$ cat config.mk
export PLATFORM = ihp-sg13g2
export DESIGN_NAME = op_dispatcher
export DESIGN_NICKNAME = d
export VERILOG_FILES = /design/src/rtl/op_dispatcher.sv
export SDC_FILE = /design/constraint.sdc
export NUM_CORES = 1
export LEC_CHECK = 0
export ABC_AREA = 1
export BUFFER_PORTS_ARGS = -buffer_cell sg13g2_buf_4
export CORE_MARGIN = 22
export CORE_UTILIZATION = 48
export CTS_BUF_LIST = sg13g2_buf_16
export DETAILED_ROUTE_END_ITERATION = 8
export PLACE_DENSITY = 0.77
export SYNTH_ARGS = -nofsm -noshare
export SYNTH_HDL_FRONTEND = slang
export SYNTH_SLANG_ARGS = --single-unit
export TNS_END_PERCENT = 10
$ cat constraint.sdc
create_clock -name clk -period 1.6 [get_ports clk]
set_clock_uncertainty 0.2 [all_clocks]
set_input_delay 0.16 -clock clk [delete_from_list [all_inputs] [get_ports clk]]
set_output_delay 0.16 -clock clk [all_outputs]
set_load 0.05 [all_outputs]
$ cat src/rtl/op_dispatcher.sv
// Opcode dispatcher: latches one decoded opcode as the chooser select, runs the
// handler trigger/rdy/done handshake, counts completions and watches for hung handlers.
package Op_PKG;
  typedef struct packed {
    logic [7:0]  cmd;   // G-code number, e.g. 8'd1 for G01
    logic [15:0] arg;
  } Op_st;
endpackage

module op_dispatcher
  import Op_PKG::*;
#(
  parameter int unsigned TIMEOUT_CYCLES = 1000000,
  parameter int unsigned CNT_WIDTH      = 16
) (
  input  logic                 clk,
  input  logic                 reset,
  input  logic                 op_valid,
  input  Op_st                 op_in,
  output logic                 op_rd,
  output Op_st                 op,
  output logic                 trigger,
  input  logic                 rdy,
  input  logic                 done,
  output logic                 busy,
  output logic                 timeout,
  output logic [CNT_WIDTH-1:0] op_cnt
);

  localparam int unsigned WD_W = (TIMEOUT_CYCLES > 1) ? $clog2(TIMEOUT_CYCLES) : 1;
  localparam logic [WD_W-1:0] WD_LAST =
    WD_W'((TIMEOUT_CYCLES == 0) ? 0 : TIMEOUT_CYCLES - 1);
  localparam bit WD_EN = (TIMEOUT_CYCLES != 0);

  typedef enum logic [1:0] {IDLE, SETTLE, WAIT_RDY, WAIT_DONE} state_t;

  state_t                state, state_nx;
  Op_st                  op_nx;
  logic                  op_rd_nx, trigger_nx, busy_nx, timeout_nx;
  logic [CNT_WIDTH-1:0]  op_cnt_nx;
  logic [WD_W-1:0]       wd, wd_nx;

  always_comb begin
    state_nx   = state;
    op_nx      = op;
    op_rd_nx   = 1'b0;
    trigger_nx = 1'b0;
    timeout_nx = timeout;
    op_cnt_nx  = op_cnt;
    wd_nx      = wd;
    case (state)
      IDLE: begin
        wd_nx = '0;
        // a sticky timeout freezes loading until reset
        if (op_valid && !timeout) begin
          op_nx    = op_in;
          op_rd_nx = 1'b1;
          state_nx = SETTLE;
        end
      end
      // chooser needs one cycle to re-route rdy to the new handler
      SETTLE: state_nx = WAIT_RDY;
      WAIT_RDY: begin
        if (rdy) begin
          trigger_nx = 1'b1;
          wd_nx      = '0;
          state_nx   = WAIT_DONE;
        end
      end
      WAIT_DONE: begin
        wd_nx = wd + 1'b1;
        // done takes priority over a watchdog expiry in the same cycle
        if (done) begin
          op_cnt_nx = op_cnt + 1'b1;
          state_nx  = IDLE;
        end else if (WD_EN && (wd == WD_LAST)) begin
          timeout_nx = 1'b1;
          state_nx   = IDLE;
        end
      end
      default: state_nx = IDLE;
    endcase
    busy_nx = (state_nx != IDLE);
  end

  always_ff @(posedge clk or negedge reset) begin
    if (!reset) begin
      state   <= IDLE;
      op      <= '0;
      op_rd   <= 1'b0;
      trigger <= 1'b0;
      busy    <= 1'b0;
      timeout <= 1'b0;
      op_cnt  <= '0;
      wd      <= '0;
    end else begin
      state   <= state_nx;
      op      <= op_nx;
      op_rd   <= op_rd_nx;
      trigger <= trigger_nx;
      busy    <= busy_nx;
      timeout <= timeout_nx;
      op_cnt  <= op_cnt_nx;
      wd      <= wd_nx;
    end
  end

endmodule

$ cat ihp-sg13g2_excerpts/config.mk
# Excerpt of ihp-sg13g2/config.mk
# The design's config.mk overrides what is set with ?=.
export DONT_USE_CELLS += \
sg13g2_lgcp_1 \
sg13g2_sighold \
sg13g2_slgcp_1 \
sg13g2_dfrbp_2
export MIN_ROUTING_LAYER    ?= Metal2
export MAX_ROUTING_LAYER    ?= Metal5
$ cat ihp-sg13g2_excerpts/tech.lef
# Excerpt of ihp-sg13g2/lef/sg13g2_tech.lef
LAYER Metal1
  TYPE ROUTING ;
  DIRECTION HORIZONTAL ;
  PITCH 0.42 ;
  WIDTH 0.16 ;
END Metal1
LAYER Metal2
  TYPE ROUTING ;
  DIRECTION VERTICAL ;
  PITCH 0.48 ;
  WIDTH 0.20 ;
END Metal2
LAYER Metal3
  TYPE ROUTING ;
  DIRECTION HORIZONTAL ;
  PITCH 0.42 ;
  WIDTH 0.20 ;
END Metal3
LAYER Metal4
  TYPE ROUTING ;
  DIRECTION VERTICAL ;
  PITCH 0.48 ;
  WIDTH 0.20 ;
END Metal4
LAYER Metal5
  TYPE ROUTING ;
  DIRECTION HORIZONTAL ;
  PITCH 0.42 ;
  WIDTH 0.20 ;
END Metal5
# Excerpt of ihp-sg13g2/lef/sg13g2_stdcell.lef
SITE CoreSite
  CLASS CORE ;
  SIZE 0.48 BY 3.78 ;
END CoreSite
$ cat ihp-sg13g2_excerpts/setRC.tcl
# Excerpt of ihp-sg13g2/setRC.tcl
# kohm/um and pF/um, for estimates until the routed wires are extracted.
set_layer_rc -layer Metal2 -resistance 2.53519E-03 -capacitance 1.69121E-04
set_layer_rc -layer Metal3 -resistance 1.54329E-03 -capacitance 1.82832E-04
set_layer_rc -layer Metal4 -resistance 6.31424E-04 -capacitance 1.66454E-04
set_layer_rc -layer Metal5 -resistance 6.84051E-04 -capacitance 8.57431E-05
set_wire_rc -signal -resistance 2.07259E-03 -capacitance 1.73072E-04
set_wire_rc -clock -resistance 2.48603E-03 -capacitance 1.44812E-04
$ cat ihp-sg13g2_excerpts/cells.lib
/* Parts of the Liberty data used for synthesis and timing (excerpt, values as in the source).
   Cells: for some kinds of gate, the type with the most total area after synthesis of the first
   run. It also covers part of the worst setup path after synthesis of the first run. Some of that
   path's arcs have their delay table, with only the index points near the path's slews and loads.
   Of an arc's conditions, only those that set its delay on the path are kept. Other cells,
   attributes and tables are omitted. */
/* ihp-sg13g2/lib/sg13g2_stdcell_typ_1p20V_25C.lib */
library (sg13g2_stdcell_typ_1p20V_25C) {
  delay_model : table_lookup;
  capacitive_load_unit (1,pf);
  leakage_power_unit : "1pW";
  time_unit : "1ns";
  voltage_unit : "1V";
  input_threshold_pct_fall : 50;
  input_threshold_pct_rise : 50;
  nom_temperature : 25;
  nom_voltage : 1.2;
  output_threshold_pct_fall : 50;
  output_threshold_pct_rise : 50;
  slew_lower_threshold_pct_fall : 20;
  slew_lower_threshold_pct_rise : 20;
  slew_upper_threshold_pct_fall : 80;
  slew_upper_threshold_pct_rise : 80;
  operating_conditions (sg13g2_stdcell_typ_1p20V_25C) {
    process : 1;
    temperature : 25;
    voltage : 1.2;
  }
  lu_table_template (TIMING_DELAY_7x7ds1) {
    variable_1 : input_net_transition;
    variable_2 : total_output_net_capacitance;
  }
  cell (sg13g2_dfrbpq_1) {
    area : 48.9888;
    cell_leakage_power : 510.516;
    pin (Q) {
      direction : "output";
      function : "IQ";
      max_capacitance : 0.3;
      timing () {
        related_pin : "CLK";
        timing_sense : non_unate;
        timing_type : rising_edge;
        cell_rise (TIMING_DELAY_7x7ds1) {
          index_1 ("0.0186, 0.0966");
          index_2 ("0.039, 0.0648");
          values ( \
            "0.264872, 0.336742", \
            "0.303134, 0.374646" \
          );
        }
      }
    }
    pin (CLK) {
      direction : "input";
      capacitance : 0.00276968;
    }
    pin (D) {
      direction : "input";
      capacitance : 0.00141962;
    }
    pin (RESET_B) {
      direction : "input";
      capacitance : 0.00508666;
    }
    ff (IQ,IQN) {
      clear : "RESET_B'";
      clocked_on : "CLK";
      next_state : "D";
    }
  }
  cell (sg13g2_mux2_1) {
    area : 18.144;
    cell_leakage_power : 246.339;
    pin (X) {
      direction : "output";
      function : "(!S*A0)+(S*A1)";
      max_capacitance : 0.3;
    }
    pin (A0) {
      direction : "input";
      capacitance : 0.00278055;
    }
    pin (A1) {
      direction : "input";
      capacitance : 0.00288461;
    }
    pin (S) {
      direction : "input";
      capacitance : 0.00505031;
    }
  }
  cell (sg13g2_nand2_1) {
    area : 7.2576;
    cell_leakage_power : 81.2456;
    pin (Y) {
      direction : "output";
      function : "!(A*B)";
      max_capacitance : 0.3;
    }
    pin (A) {
      direction : "input";
      capacitance : 0.00288593;
    }
    pin (B) {
      direction : "input";
      capacitance : 0.00297812;
    }
  }
  cell (sg13g2_nand2_2) {
    area : 10.8864;
    pin (Y) {
      direction : "output";
      function : "!(A*B)";
      max_capacitance : 0.6;
      timing () {
        related_pin : "A";
        timing_sense : negative_unate;
        timing_type : combinational;
        cell_fall (TIMING_DELAY_7x7ds1) {
          index_1 ("0.0186, 0.0966");
          index_2 ("0.001, 0.0468");
          values ( \
            "0.027759, 0.128487", \
            "0.0486642, 0.169885" \
          );
        }
      }
    }
    pin (A) {
      direction : "input";
      capacitance : 0.00559162;
    }
    pin (B) {
      direction : "input";
      capacitance : 0.00571313;
    }
  }
  cell (sg13g2_nor2_1) {
    area : 7.2576;
    cell_leakage_power : 82.9235;
    pin (Y) {
      direction : "output";
      function : "!(A+B)";
      max_capacitance : 0.3;
    }
    pin (A) {
      direction : "input";
      capacitance : 0.00304068;
    }
    pin (B) {
      direction : "input";
      capacitance : 0.00291906;
    }
  }
  cell (sg13g2_nor2_2) {
    area : 10.8864;
    pin (Y) {
      direction : "output";
      function : "!(A+B)";
      max_capacitance : 0.3;
      timing () {
        related_pin : "B";
        timing_sense : negative_unate;
        timing_type : combinational;
        cell_rise (TIMING_DELAY_7x7ds1) {
          index_1 ("0.0186, 0.0966");
          index_2 ("0.001, 0.0234, 0.039");
          values ( \
            "0.0310609, 0.0993172, 0.144975", \
            "0.0515849, 0.133242, 0.179925" \
          );
        }
      }
    }
    pin (A) {
      direction : "input";
      capacitance : 0.00580332;
    }
    pin (B) {
      direction : "input";
      capacitance : 0.00560432;
    }
  }
  cell (sg13g2_xnor2_1) {
    area : 14.5152;
    cell_leakage_power : 194.767;
    pin (Y) {
      direction : "output";
      function : "!(A^B)";
      max_capacitance : 0.3;
      timing () {
        related_pin : "B";
        timing_sense : positive_unate;
        timing_type : combinational;
        when : "A";
        cell_fall (TIMING_DELAY_7x7ds1) {
          index_1 ("0.0186, 0.0966");
          index_2 ("0.001, 0.0234");
          values ( \
            "0.0719399, 0.16319", \
            "0.103958, 0.197621" \
          );
        }
      }
    }
    pin (A) {
      direction : "input";
      capacitance : 0.00562179;
    }
    pin (B) {
      direction : "input";
      capacitance : 0.00508831;
    }
  }
}
The excerpt's cells in the synthesized netlist of the first run
Instances and area
  dfrbpq_1: number 66, area of all instances 3233.3 µm²
  mux2_1: number 24, area of all instances 435.5 µm²
  nand2_1: number 32, area of all instances 232.2 µm²
  nor2_1: number 24, area of all instances 174.2 µm²
  xnor2_1: number 11, area of all instances 159.7 µm²
  nand2_2: number 8, area of all instances 87.1 µm²
  nor2_2: number 2, area of all instances 21.8 µm²
  other types (17): number 102, area of all instances 881.7 µm²
  total: number 269, area of all instances 5225.4 µm²

Worst setup path after synthesis of the first run, arc by arc
Ideal clock, no wire load.
Launch
  path kind: register to register
  launch clock arrival: 0.0000 ns
Arcs
  dfrbpq_1: arc CLK -> Q, edge in and out rise -> rise, input slew 0.0000 ns, fanout 4, load capacitance 0.0613 pF, cell delay 0.3180 ns, output arrival 0.3180 ns
  nor2b_2: arc B_N -> Y, edge in and out rise -> rise, input slew 0.2550 ns, fanout 2, load capacitance 0.0109 pF, cell delay 0.1908 ns, output arrival 0.5088 ns
  nand2_2: arc A -> Y, edge in and out rise -> fall, input slew 0.0753 ns, fanout 2, load capacitance 0.0105 pF, cell delay 0.0670 ns, output arrival 0.5758 ns
  nor2_2: arc B -> Y, edge in and out fall -> rise, input slew 0.0721 ns, fanout 2, load capacitance 0.0108 pF, cell delay 0.0790 ns, output arrival 0.6548 ns
  nand2_2: arc A -> Y, edge in and out rise -> fall, input slew 0.0703 ns, fanout 2, load capacitance 0.0106 pF, cell delay 0.0656 ns, output arrival 0.7203 ns
  nor2b_2: arc A -> Y, edge in and out fall -> rise, input slew 0.0693 ns, fanout 2, load capacitance 0.0109 pF, cell delay 0.0756 ns, output arrival 0.7959 ns
  nand2_2: arc A -> Y, edge in and out rise -> fall, input slew 0.0708 ns, fanout 2, load capacitance 0.0106 pF, cell delay 0.0657 ns, output arrival 0.8616 ns
  nor2b_2: arc A -> Y, edge in and out fall -> rise, input slew 0.0723 ns, fanout 2, load capacitance 0.0108 pF, cell delay 0.0762 ns, output arrival 0.9378 ns
  nand2_2: arc A -> Y, edge in and out rise -> fall, input slew 0.0708 ns, fanout 2, load capacitance 0.0105 pF, cell delay 0.0656 ns, output arrival 1.0034 ns
  nor2_2: arc B -> Y, edge in and out fall -> rise, input slew 0.0692 ns, fanout 2, load capacitance 0.0109 pF, cell delay 0.0784 ns, output arrival 1.0817 ns
  nand2_2: arc A -> Y, edge in and out rise -> fall, input slew 0.0703 ns, fanout 2, load capacitance 0.0106 pF, cell delay 0.0655 ns, output arrival 1.1473 ns
  nor2b_2: arc A -> Y, edge in and out fall -> rise, input slew 0.0723 ns, fanout 2, load capacitance 0.0109 pF, cell delay 0.0765 ns, output arrival 1.2238 ns
  nand2_2: arc A -> Y, edge in and out rise -> fall, input slew 0.0712 ns, fanout 1, load capacitance 0.0051 pF, cell delay 0.0520 ns, output arrival 1.2758 ns
  xnor2_1: arc B -> Y, edge in and out fall -> fall, input slew 0.0566 ns, fanout 1, load capacitance 0.0014 pF, cell delay 0.0893 ns, output arrival 1.3652 ns
At the end point
  arrival time: 1.3652 ns
  data required time: 1.2703 ns
  slack: -0.0948 ns

==> reports/qor.csv, run 1 <==
stage;metric;value;unit
timing;Fmax;0.612;GHz
placement;dpl hpwl;7600;µm
cts;H-tree levels;4;
cts;total CTS buffers;17;
logic_synthesis;Netlist cell types;24;
floorplan;core footprint;10600;µm²
logic_synthesis;mux contribution to synthesized area;8.33;%
timing;RSZ-0062 raised after global routing;true;
critical_path;crit path launch type;primary input;
cts;CTS Buffer Depth;2;
timing;Final Max Tran Viols;0;
logic_synthesis;main combinational cell family by area after synthesis;simple AND/OR/NAND/NOR gates;
placement;GP Congestion;0.507;
finish;nets;458;
power;power per cell area;896;nW/µm²
finish;highest-count cells in the layout ignoring fill and taps;buf_4, dfrbpq_1, inv_1, buf_1;
power;Static Leakage;252;nW
min_path;Hold Crit Class;primary input to register;
route;DR vias/cell;5.62;
logic_synthesis;compound-gate portion of the synthesized area;3.02;%
global_routing;largest net degree at the start of global routing;17;
route;DRT iter0 DRCs;151;
cts;CTS tree;built;
global_routing;total gr overflow;0;
logic_synthesis;area of the mapped netlist;5230;µm²
global_routing;number of global-route vias before repair;2489;
route;# DRC;0;
floorplan;die width;148;µm
global_routing;antenna violations before repair;0;
finish;area grow syn2layout;52.5;%
finish;Antenna diodes;0;
timing;Rel. slew slack;90.7;%
timing;final worst slack;-0.0339;ns
logic_synthesis;instance count of the mapped netlist;269;
route;post-route ant nets;0;
run_status;outcome;finished with violations;
timing;total negative slack;-0.0339;ns
cts;Worst-path clk slew;0.02;ns
cts;clk root buf;buf_16;
timing;max-fanout violation count;1;
critical_path;Arr. time, crit path;1.50;ns
logic_synthesis;post-synthesis sequential area ratio;61.9;%
cts;Worst-Skew Late Latency;0.21;ns
logic_synthesis;Mean Syn Cell Area;19.4;µm²
finish;share of cells above drive strength 1;29.9;%
floorplan;die height;148;µm
critical_path;crit path kind;primary input to register;
global_routing;first-pass GRT wire length;18000;µm
route;DR WL/cell;27.0;µm
logic_synthesis;XOR/XNOR share of the synthesized area;4.17;%
floorplan;# Taps;0;
route;Metal4 WL;475;µm
timing;Tcrit/Tclk final;102;%
critical_path;CP max FO;3;
run_status;violated checks;fanout limit, setup timing;
logic_synthesis;syn nets;298;
finish;commonest non-fill, non-tap cell in the layout;buf_4;
power;Final Total Pwr;7.14;mW
global_routing;all-layer global routing usage;7.57;%
timing;worst slew pin tran;0.234;ns
timing;Hold Slack;0.0106;ns
floorplan;Ports;73;
logic_synthesis;flops & latches, synth;66;
timing;count of final hold-check violations;0;
timing;# setup viols final;1;
floorplan;die footprint;22000;µm²
critical_path;WP data required;1.47;ns
floorplan;Core Rows;27;
logic_synthesis;yosys synthesis warning count;1;
placement;number of buffers added on ports;72;
route;DR pass1 iterations;4;
route;final WL;11900;µm
flow_run;max-cap check violation count;0;
timing;Final Critical Period;1.63;ns
route;DR vias;2479;
power;Worst VDD drop;8.94;mV
cts;clk sinks;66;
route;DRT Metal2 WL;7120;µm
critical_path;CP endpoint kind;register;
route;Metal3 WL post-DR;4330;µm
route;max layer used;Metal4;
logic_synthesis;Simple-Gate Fraction of Synth Area;18.9;%
floorplan;Initial Util;49.2;%
==> metrics by stage <==
step / cell area (µm²) / std cells / utilization, % / setup WS [ns]
after floorplan: 5230 / 269 / - / -0.0817
after global placement: 6440 / 363 / 60.6 / 0.0285
after detailed placement: 6440 / 363 / 60.6 / -0.0403
after CTS: 7850 / 432 / 73.9 / -0.0105
after global routing: 7970 / 441 / 74.9 / -0.133
final: 7970 / 441 / 74.9 / -0.0339
==> logic make-up after synthesis <==
logic type	Yosys count
buffers and inverters	34
XOR/XNOR	15
flip-flops	66
AO/OA/AOI/OAI	17
AND/OR/NAND/NOR	113
multiplexers	24
==> power breakdown <==
part | internal [mW] | total, mW | switching [mW]
registers | 2.87 | 3.08 | 0.212
logic | 0.752 | 1.88 | 1.12
clock network | 1.56 | 2.18 | 0.622
==> final timing paths <==
| path | from | end | slack (ns) | cells after the start |
|---|---|---|---|---|
| worst max-delay path | rdy | wd[5] | -0.03 | 12 |
| worst min-delay path | done | op_cnt[2] | 0.01 | 5 |
| worst max register to register | state[0] | op_cnt[12] | 0.02 | 16 |
| worst min register to register | op_cnt[1] | op_cnt[1] | 0.10 | 1 |
| max in group asynchronous | reset | op[19] | 0.39 | 4 |
| min in group asynchronous | reset | op[23] | 0.34 | 2 |
==> registers in the layout, summed over array words and instances (netlist names) <==
signal and cells:
timeout 1, op_cnt 16, busy 1, state 2, trigger 1, wd 20, op_rd 1, op 24
==> critical path, cell delays in order <==
cell and delay [ns]:
dlygate4sd3_1 0.36, buf_4 0.10, o21ai_1 0.08, inv_1 0.05, nor2_1 0.05, nor2_2 0.09
nand2_2 0.07, inv_1 0.07, nand3_1 0.17, nor2_2 0.13, nor2_1 0.05, nor3_1 0.11
==> final cells by class <==
type | instances | area (µm²)
sequential | 66 | 3250
fill | 399 | 2660
multi-input combinational | 169 | 1870
timing repair buffer | 145 | 1840
clock buffer | 17 | 771
inverter | 30 | 165
clock inverter | 14 | 76.2
==> metal layers <==
layer	global-route usage (%)	vias to the layer above
Metal1	-	1266
Metal4	0	0
Metal2	22.5	1155
Metal3	9.44	58
Metal5	0	-
==> synth_stat cells <==
library cell / instances / area, µm²
dfrbpq_1: 66 / 3230
nand2_1: 32 / 232
inv_1: 29 / 158
mux2_1: 24 / 435
nor2_1: 24 / 174
nor3_1: 14 / 127
xnor2_1: 11 / 160
nand3_1: 9 / 81.6
o21ai_1: 9 / 81.6
nand2_2: 8 / 87.1
nand4_1: 7 / 76.2
a21oi_1: 6 / 54.4
nor2b_2: 5 / 63.5
buf_1: 4 / 29.0
nand2b_1: 4 / 36.3
xor2_1: 4 / 58.1
nor2b_1: 3 / 27.2
a22oi_1: 2 / 21.7
nand3b_1: 2 / 25.4
nor2_2: 2 / 21.8
and2_1: 1 / 9.07
inv_2: 1 / 7.26
nand2b_2: 1 / 14.5
nor4_1: 1 / 10.9
==> repair_timing <==
| action | 4_1_cts | 5_1_grt |
|---|---|---|
| hold buffers | 28 | 0 |
| endpoints found under the hold margin | 32 | 0 |
| setup endpoints to repair | 7 | 18 |
| setup buffers | 10 | 9 |
| pin swaps | 6 | 8 |
| gates resized for setup | 9 | 13 |
Power figures use the tool's default switching activity.
==> run 2: changes to the inputs <==
Settings changed: CORE_UTILIZATION 48 to 30, PLACE_DENSITY 0.77 to default.
==> run 2 against run 1 <==
First-iteration DRC count fell by 27%. Critical path type is now register to register. Combinational power barely moved. Sequential share of layout area fell by 0.24 points. Final area rose by 0.48%. Critical path depth fell by 1. Setup slack improved by 0.076 ns. The flow finishes with violations (fanout limit).
==> reports/qor.csv, run 2 (synthesized netlist as in run 1, its figures left out) <==
stage;metric;value;unit
finish;highest-count cells in the layout ignoring fill and taps;buf_4, dfrbpq_1, buf_1, inv_1, nand2_1;
finish;area grow syn2layout;53.2;%
cts;clk sinks;66;
floorplan;# Taps;0;
cts;Worst-Skew Late Latency;0.21;ns
finish;Util after Layout;47.4;%
timing;max-fanout violation count;1;
timing;# setup viols final;0;
critical_path;crit path kind;register to register;
floorplan;Ports;73;
finish;Most flops, register;op;
timing;worst slew pin tran;0.235;ns
floorplan;Core Rows;34;
critical_path;crit path launch type;register;
critical_path;critical path cell sequence;nand3_1 -> nor2b_1 -> nand2b_2 -> nor3_2 -> nand4_1 -> nor2_1 -> nand3_1 -> nor2b_2 -> nand2_2 -> nand2_2 -> a21oi_1;
run_status;violated checks;fanout limit;
timing;RSZ-0062 raised after global routing;true;
route;post-route ant nets;0;
finish;share of cells above drive strength 1;28.0;%
power;power per cell area;885;nW/µm²
critical_path;CP max FO;4;
route;DR vias/cell;5.32;
critical_path;CP endpoint kind;register;
placement;dpl hpwl;7910;µm
global_routing;all-layer global routing usage;5.00;%
floorplan;die footprint;31000;µm²
finish;nets;467;
global_routing;total gr overflow;0;
critical_path;CP top delay family;simple AND/OR/NAND/NOR gates;
global_routing;antenna violations before repair;0;
timing;Final Max Tran Viols;0;
placement;GP Congestion;0.560;
route;DR WL/cell;24.2;µm
placement;dpl ws;-0.0350;ns
finish;max reg flops;24;
run_status;outcome;finished with violations;
floorplan;die width;176;µm
power;Static Leakage;630;nW
floorplan;core footprint;16900;µm²
timing;Final Critical Period;1.56;ns
cts;Worst-path clk slew;0.02;ns
global_routing;number of global-route vias before repair;2512;
finish;Antenna diodes;0;
global_routing;first-pass GRT wire length;16900;µm
timing;final worst slack;0.0423;ns
route;DR pass1 iterations;4;
route;DRT iter0 DRCs;110;
critical_path;Largest stage delay, worst path;0.18;ns
finish;biggest regs;op: 24 flops, wd: 20 flops, op_cnt: 16 flops;
timing;Rel. slew slack;90.6;%
critical_path;Bufs and invs on worst path;0;
route;DR vias;2392;
cts;CTS tree;built;
placement;number of buffers added on ports;72;
route;final WL;10900;µm
cts;H-tree levels;4;
critical_path;slowest cell on the critical path;dfrbpq_1;
timing;Fmax;0.642;GHz
timing;Tcrit/Tclk final;97.4;%
cts;total CTS buffers;17;
flow_run;max-cap check violation count;0;
route;# DRC;0;
cts;clk root buf;buf_16;
critical_path;WP data required;1.49;ns
finish;commonest non-fill, non-tap cell in the layout;buf_4;
floorplan;Initial Util;30.9;%
floorplan;die height;176;µm
timing;count of final hold-check violations;0;
cts;CTS Buffer Depth;2;
critical_path;Arr. time, crit path;1.45;ns
min_path;Hold Crit Class;primary input to register;
power;Worst VDD drop;10.6;mV
global_routing;largest net degree at the start of global routing;17;
==> run 2: changes by cell type in the layout (fill, tap and decap cells not counted) <==
cell,before,now
inv_2,1,3
dfrbpq_2,7,5
a21oi_1,4,6
a21oi_2,2,0
dlygate4sd3_1,28,27
buf_2,5,1
dfrbpq_1,59,61
buf_1,40,54
inv_1,43,41
==> run 2: timing repair <==
item / in CTS / in global routing
hold buffers: 27 / 0
pin swaps: 2 / 13
resized for setup: 2 / 16
hold endpoints to repair: 28 / 0
setup buffers: 3 / 12
setup endpoints to repair: 2 / 12
==> run 2: power breakdown <==
group	switching (mW)	total (mW)	internal (mW)
logic	1.11	1.88	0.777
registers	0.166	3.03	2.86
clock network	0.612	2.17	1.56
total	1.88	7.08	5.20
==> run 2: through the flow <==
| stage | hold slack (ns) | area, µm² | setup TNS [ns] | power (mW) | cells |
|---|---|---|---|---|---|
| 2_1_floorplan | 0.0487 | 5230 | -0.121 | 4.08 | 269 |
| 3_3_place_gp | 0.0773 | 6540 | 0 | 4.84 | 377 |
| 3_5_place_dp | 0.0822 | 6540 | -0.0350 | 4.85 | 377 |
| 4_1_cts | 0.00639 | 7850 | 0 | 7.09 | 438 |
| 5_1_grt | 0.0146 | 8010 | -0.245 | 7.35 | 450 |
| 6_report | 0.0190 | 8010 | 0 | 7.08 | 450 |
==> run 2: tightest hold or removal path: stages <==
cell     delay [ns]
buf_4          0.07
nand2_2        0.04
nor2b_2        0.03
nand2_2        0.04
xnor2_1        0.05
==> run 2: metal layers <==
metal	track usage [%]	vias up	routed length [µm]
Metal1	-	1287	-
Metal3	7.25	28	4560
Metal5	0	-	0
Metal4	0	0	104
Metal2	13.5	1077	6210
==> run 2: path summary, 6_finish.rpt <==
kind,start,to,slack [ns],cells after the start
setup / recovery,wd[2],wd[19],0.04,11
hold / removal,done,op_cnt[2],0.02,5
setup reg to reg,wd[2],wd[19],0.04,11
hold reg to reg,wd[19],wd[19],0.09,1
max in group asynchronous,reset,op_cnt[6],0.41,4
min in group asynchronous,reset,wd[18],0.32,2
==> run 2: layout make-up <==
type	instances	area, µm²
fillers	949	8900
flip-flops and latches	66	3240
repair buffers	154	1890
multi-input cells	169	1860
clock buffers	17	771
inverters	30	169
clock inverters	14	76.2
==> run 3: changes to the inputs <==
Settings changed: CORE_MARGIN 22 to 20, CTS_CLUSTER_SIZE from default to 6.
==> run 3 against run 2 <==
The flow still finishes with violations (fanout limit). Largest power group unchanged. Hold slack gained 0.032 ns. Power shrank 1.1%. Wire length shrank 11%. Combinational power shrank 4%. Core utilization shrank 0.89 points. Via count shrank 5.8%. Die area shrank 4.5%. Clock-buffer cell count is the same. Sequential power is essentially flat. Sequential share of layout area grew 0.75 points. First-iteration DRC count shrank 53%.
==> reports/qor.csv, run 3 (synthesized netlist as in run 1, its figures left out) <==
stage;metric;value;unit
timing;RSZ-0062 raised after global routing;true;
placement;number of buffers added on ports;72;
cts;Worst-path clk slew;0.02;ns
global_routing;all-layer global routing usage;4.65;%
cts;CTS Buffer Depth;2;
run_status;violated checks;fanout limit;
cts;clk root buf;buf_16;
flow_run;max-cap check violation count;0;
timing;Tcrit/Tclk final;98.3;%
route;DR vias/cell;5.18;
global_routing;number of global-route vias before repair;2492;
floorplan;Core Rows;34;
route;DRT iter0 DRCs;52;
power;Static Leakage;642;nW
cts;clk sinks;66;
finish;max reg flops;24;
route;DR WL/cell;22.2;µm
critical_path;R2R depth;16;
timing;Rel. slew slack;90.8;%
critical_path;WP data required;1.49;ns
power;power per cell area;892;nW/µm²
critical_path;crit path launch type;register;
finish;share of cells above drive strength 1;26.9;%
timing;Final Critical Period;1.57;ns
finish;Fillers;937;
placement;dpl ws;-0.0147;ns
global_routing;total gr overflow;0;
route;DR pass1 iterations;4;
timing;Fmax;0.636;GHz
critical_path;CP max FO;3;
power;Worst VDD drop;15.2;mV
min_path;Hold Crit Class;primary input to register;
floorplan;core footprint;16900;µm²
cts;total CTS buffers;17;
critical_path;CP endpoint kind;register;
power;Final Total Pwr;7.00;mW
critical_path;Arr. time, crit path;1.46;ns
timing;count of final hold-check violations;0;
global_routing;GRT Metal2 Usage;11.5;%
timing;max-fanout violation count;1;
route;DR vias;2253;
placement;GP Congestion;0.469;
route;final WL;9670;µm
critical_path;RR Endpoint;op_cnt[12];
critical_path;CP Launch Point;state[1];
timing;final worst slack;0.0274;ns
finish;Most flops, register;op;
global_routing;Metal3 usage;7.56;%
global_routing;first-pass GRT wire length;15400;µm
cts;H-tree levels;4;
critical_path;R2R Setup Slk;0.03;ns
timing;Final Max Tran Viols;0;
floorplan;Ports;73;
run_status;outcome;finished with violations;
global_routing;largest net degree at the start of global routing;17;
route;post-route ant nets;0;
finish;area grow syn2layout;50.3;%
floorplan;# Taps;0;
cts;Worst-Skew Late Latency;0.21;ns
global_routing;Top Usage Layer GRT;Metal2;
global_routing;antenna violations before repair;0;
placement;dpl cells;368;
critical_path;reg2reg start;state[1];
floorplan;die footprint;29600;µm²
finish;biggest regs;op: 24 flops, wd: 20 flops, op_cnt: 16 flops;
floorplan;Initial Util;30.9;%
timing;worst slew pin tran;0.230;ns
route;# DRC;0;
finish;Antenna diodes;0;
critical_path;crit path to;op_cnt[12];
timing;Hold Slack;0.0510;ns
finish;commonest non-fill, non-tap cell in the layout;buf_4;
timing;# setup viols final;0;
floorplan;die height;172;µm
floorplan;die width;172;µm
critical_path;crit path kind;register to register;
finish;Util after Layout;46.5;%
global_routing;Metal4 Use GR;0;%
finish;nets;452;
cts;CTS tree;built;
placement;dpl hpwl;7250;µm
finish;fin cells;435;
finish;highest-count cells in the layout ignoring fill and taps;buf_4, dfrbpq_1, inv_1, buf_1, nand2_1;
run 3: changes by cell type in the layout (fill, tap and decap cells not counted):
cell / change
buf_1: -16
a21oi_1: -1
nor2_2: -2
nor3_1: +4
a21oi_2: +1
dfrbpq_1: +1
nor2_1: +2
nand2_1: +2
inv_2: -2
buf_2: +1
dfrbpq_2: -1
nand2_2: -2
nor3_2: -4
inv_1: +2
run 3: report_power, final:
part           internal (mW)  switching (mW)  total, mW
logic                  0.746            1.06       1.81
registers               2.86           0.177       3.04
clock network           1.56           0.603       2.16
total                   5.16            1.84       7.00
run 3: worst max-delay path, cell delays in order, from the launching register on:
cell	delay (ns)
dfrbpq_2	0.19
nand2_2	0.05
inv_2	0.04
nand2_2	0.05
nor2b_2	0.06
nand2_2	0.07
nor2_2	0.09
nand2_2	0.06
nor2b_2	0.07
nand2_2	0.07
nor2b_2	0.07
nand2_2	0.07
nor2_2	0.08
nand2_2	0.06
nor2b_2	0.08
nand2_2	0.05
xnor2_1	0.08
run 3: per-stage QoR:
stage / TNS, ns / cell area (µm²)
after floorplan: -0.121 / 5230
after global placement: 0 / 6470
after detailed placement: -0.0241 / 6470
after CTS: -0.00817 / 7800
after global routing: -0.416 / 7850
final: 0 / 7850
run 3: layout make-up:
| class | count | area (µm²) | area share, % |
|---|---|---|---|
| inverter | 30 | 165 | 2.10 |
| clock inverter | 14 | 76.2 | 0.970 |
| multi-input combinational | 169 | 1820 | 23.2 |
| clock buffer | 17 | 771 | 9.82 |
| timing repair buffer | 139 | 1780 | 22.7 |
| sequential | 66 | 3240 | 41.3 |
run 3: worst min-delay path by stage:
| stage | from | endpoint | slack [ns] | cells past startpoint |
|---|---|---|---|---|
| after global routing | done | op_cnt[1] | 0.06 | 5 |
| after CTS | done | op_cnt[2] | 0.01 | 5 |
| final | done | op_cnt[1] | 0.05 | 5 |
| after detailed placement | op_cnt[8] | op_cnt[8] | 0.09 | 1 |
| after floorplan | rdy | trigger | 0.05 | 2 |
| after global placement | wd[19] | wd[19] | 0.08 | 1 |
run 3: layer usage:
layer	wire length (µm)	vias to the layer above
Metal1	-	1263
Metal2	5420	981
Metal3	4210	9
Metal4	35	0
Metal5	0	-
run 3: what timing repair did:
item,4_1_cts,5_1_grt
hold buffers,27,0
pin swaps,4,10
resized for setup,1,7
endpoints found under the setup margin,3,13
hold endpoints to repair,30,0
setup buffers,5,4
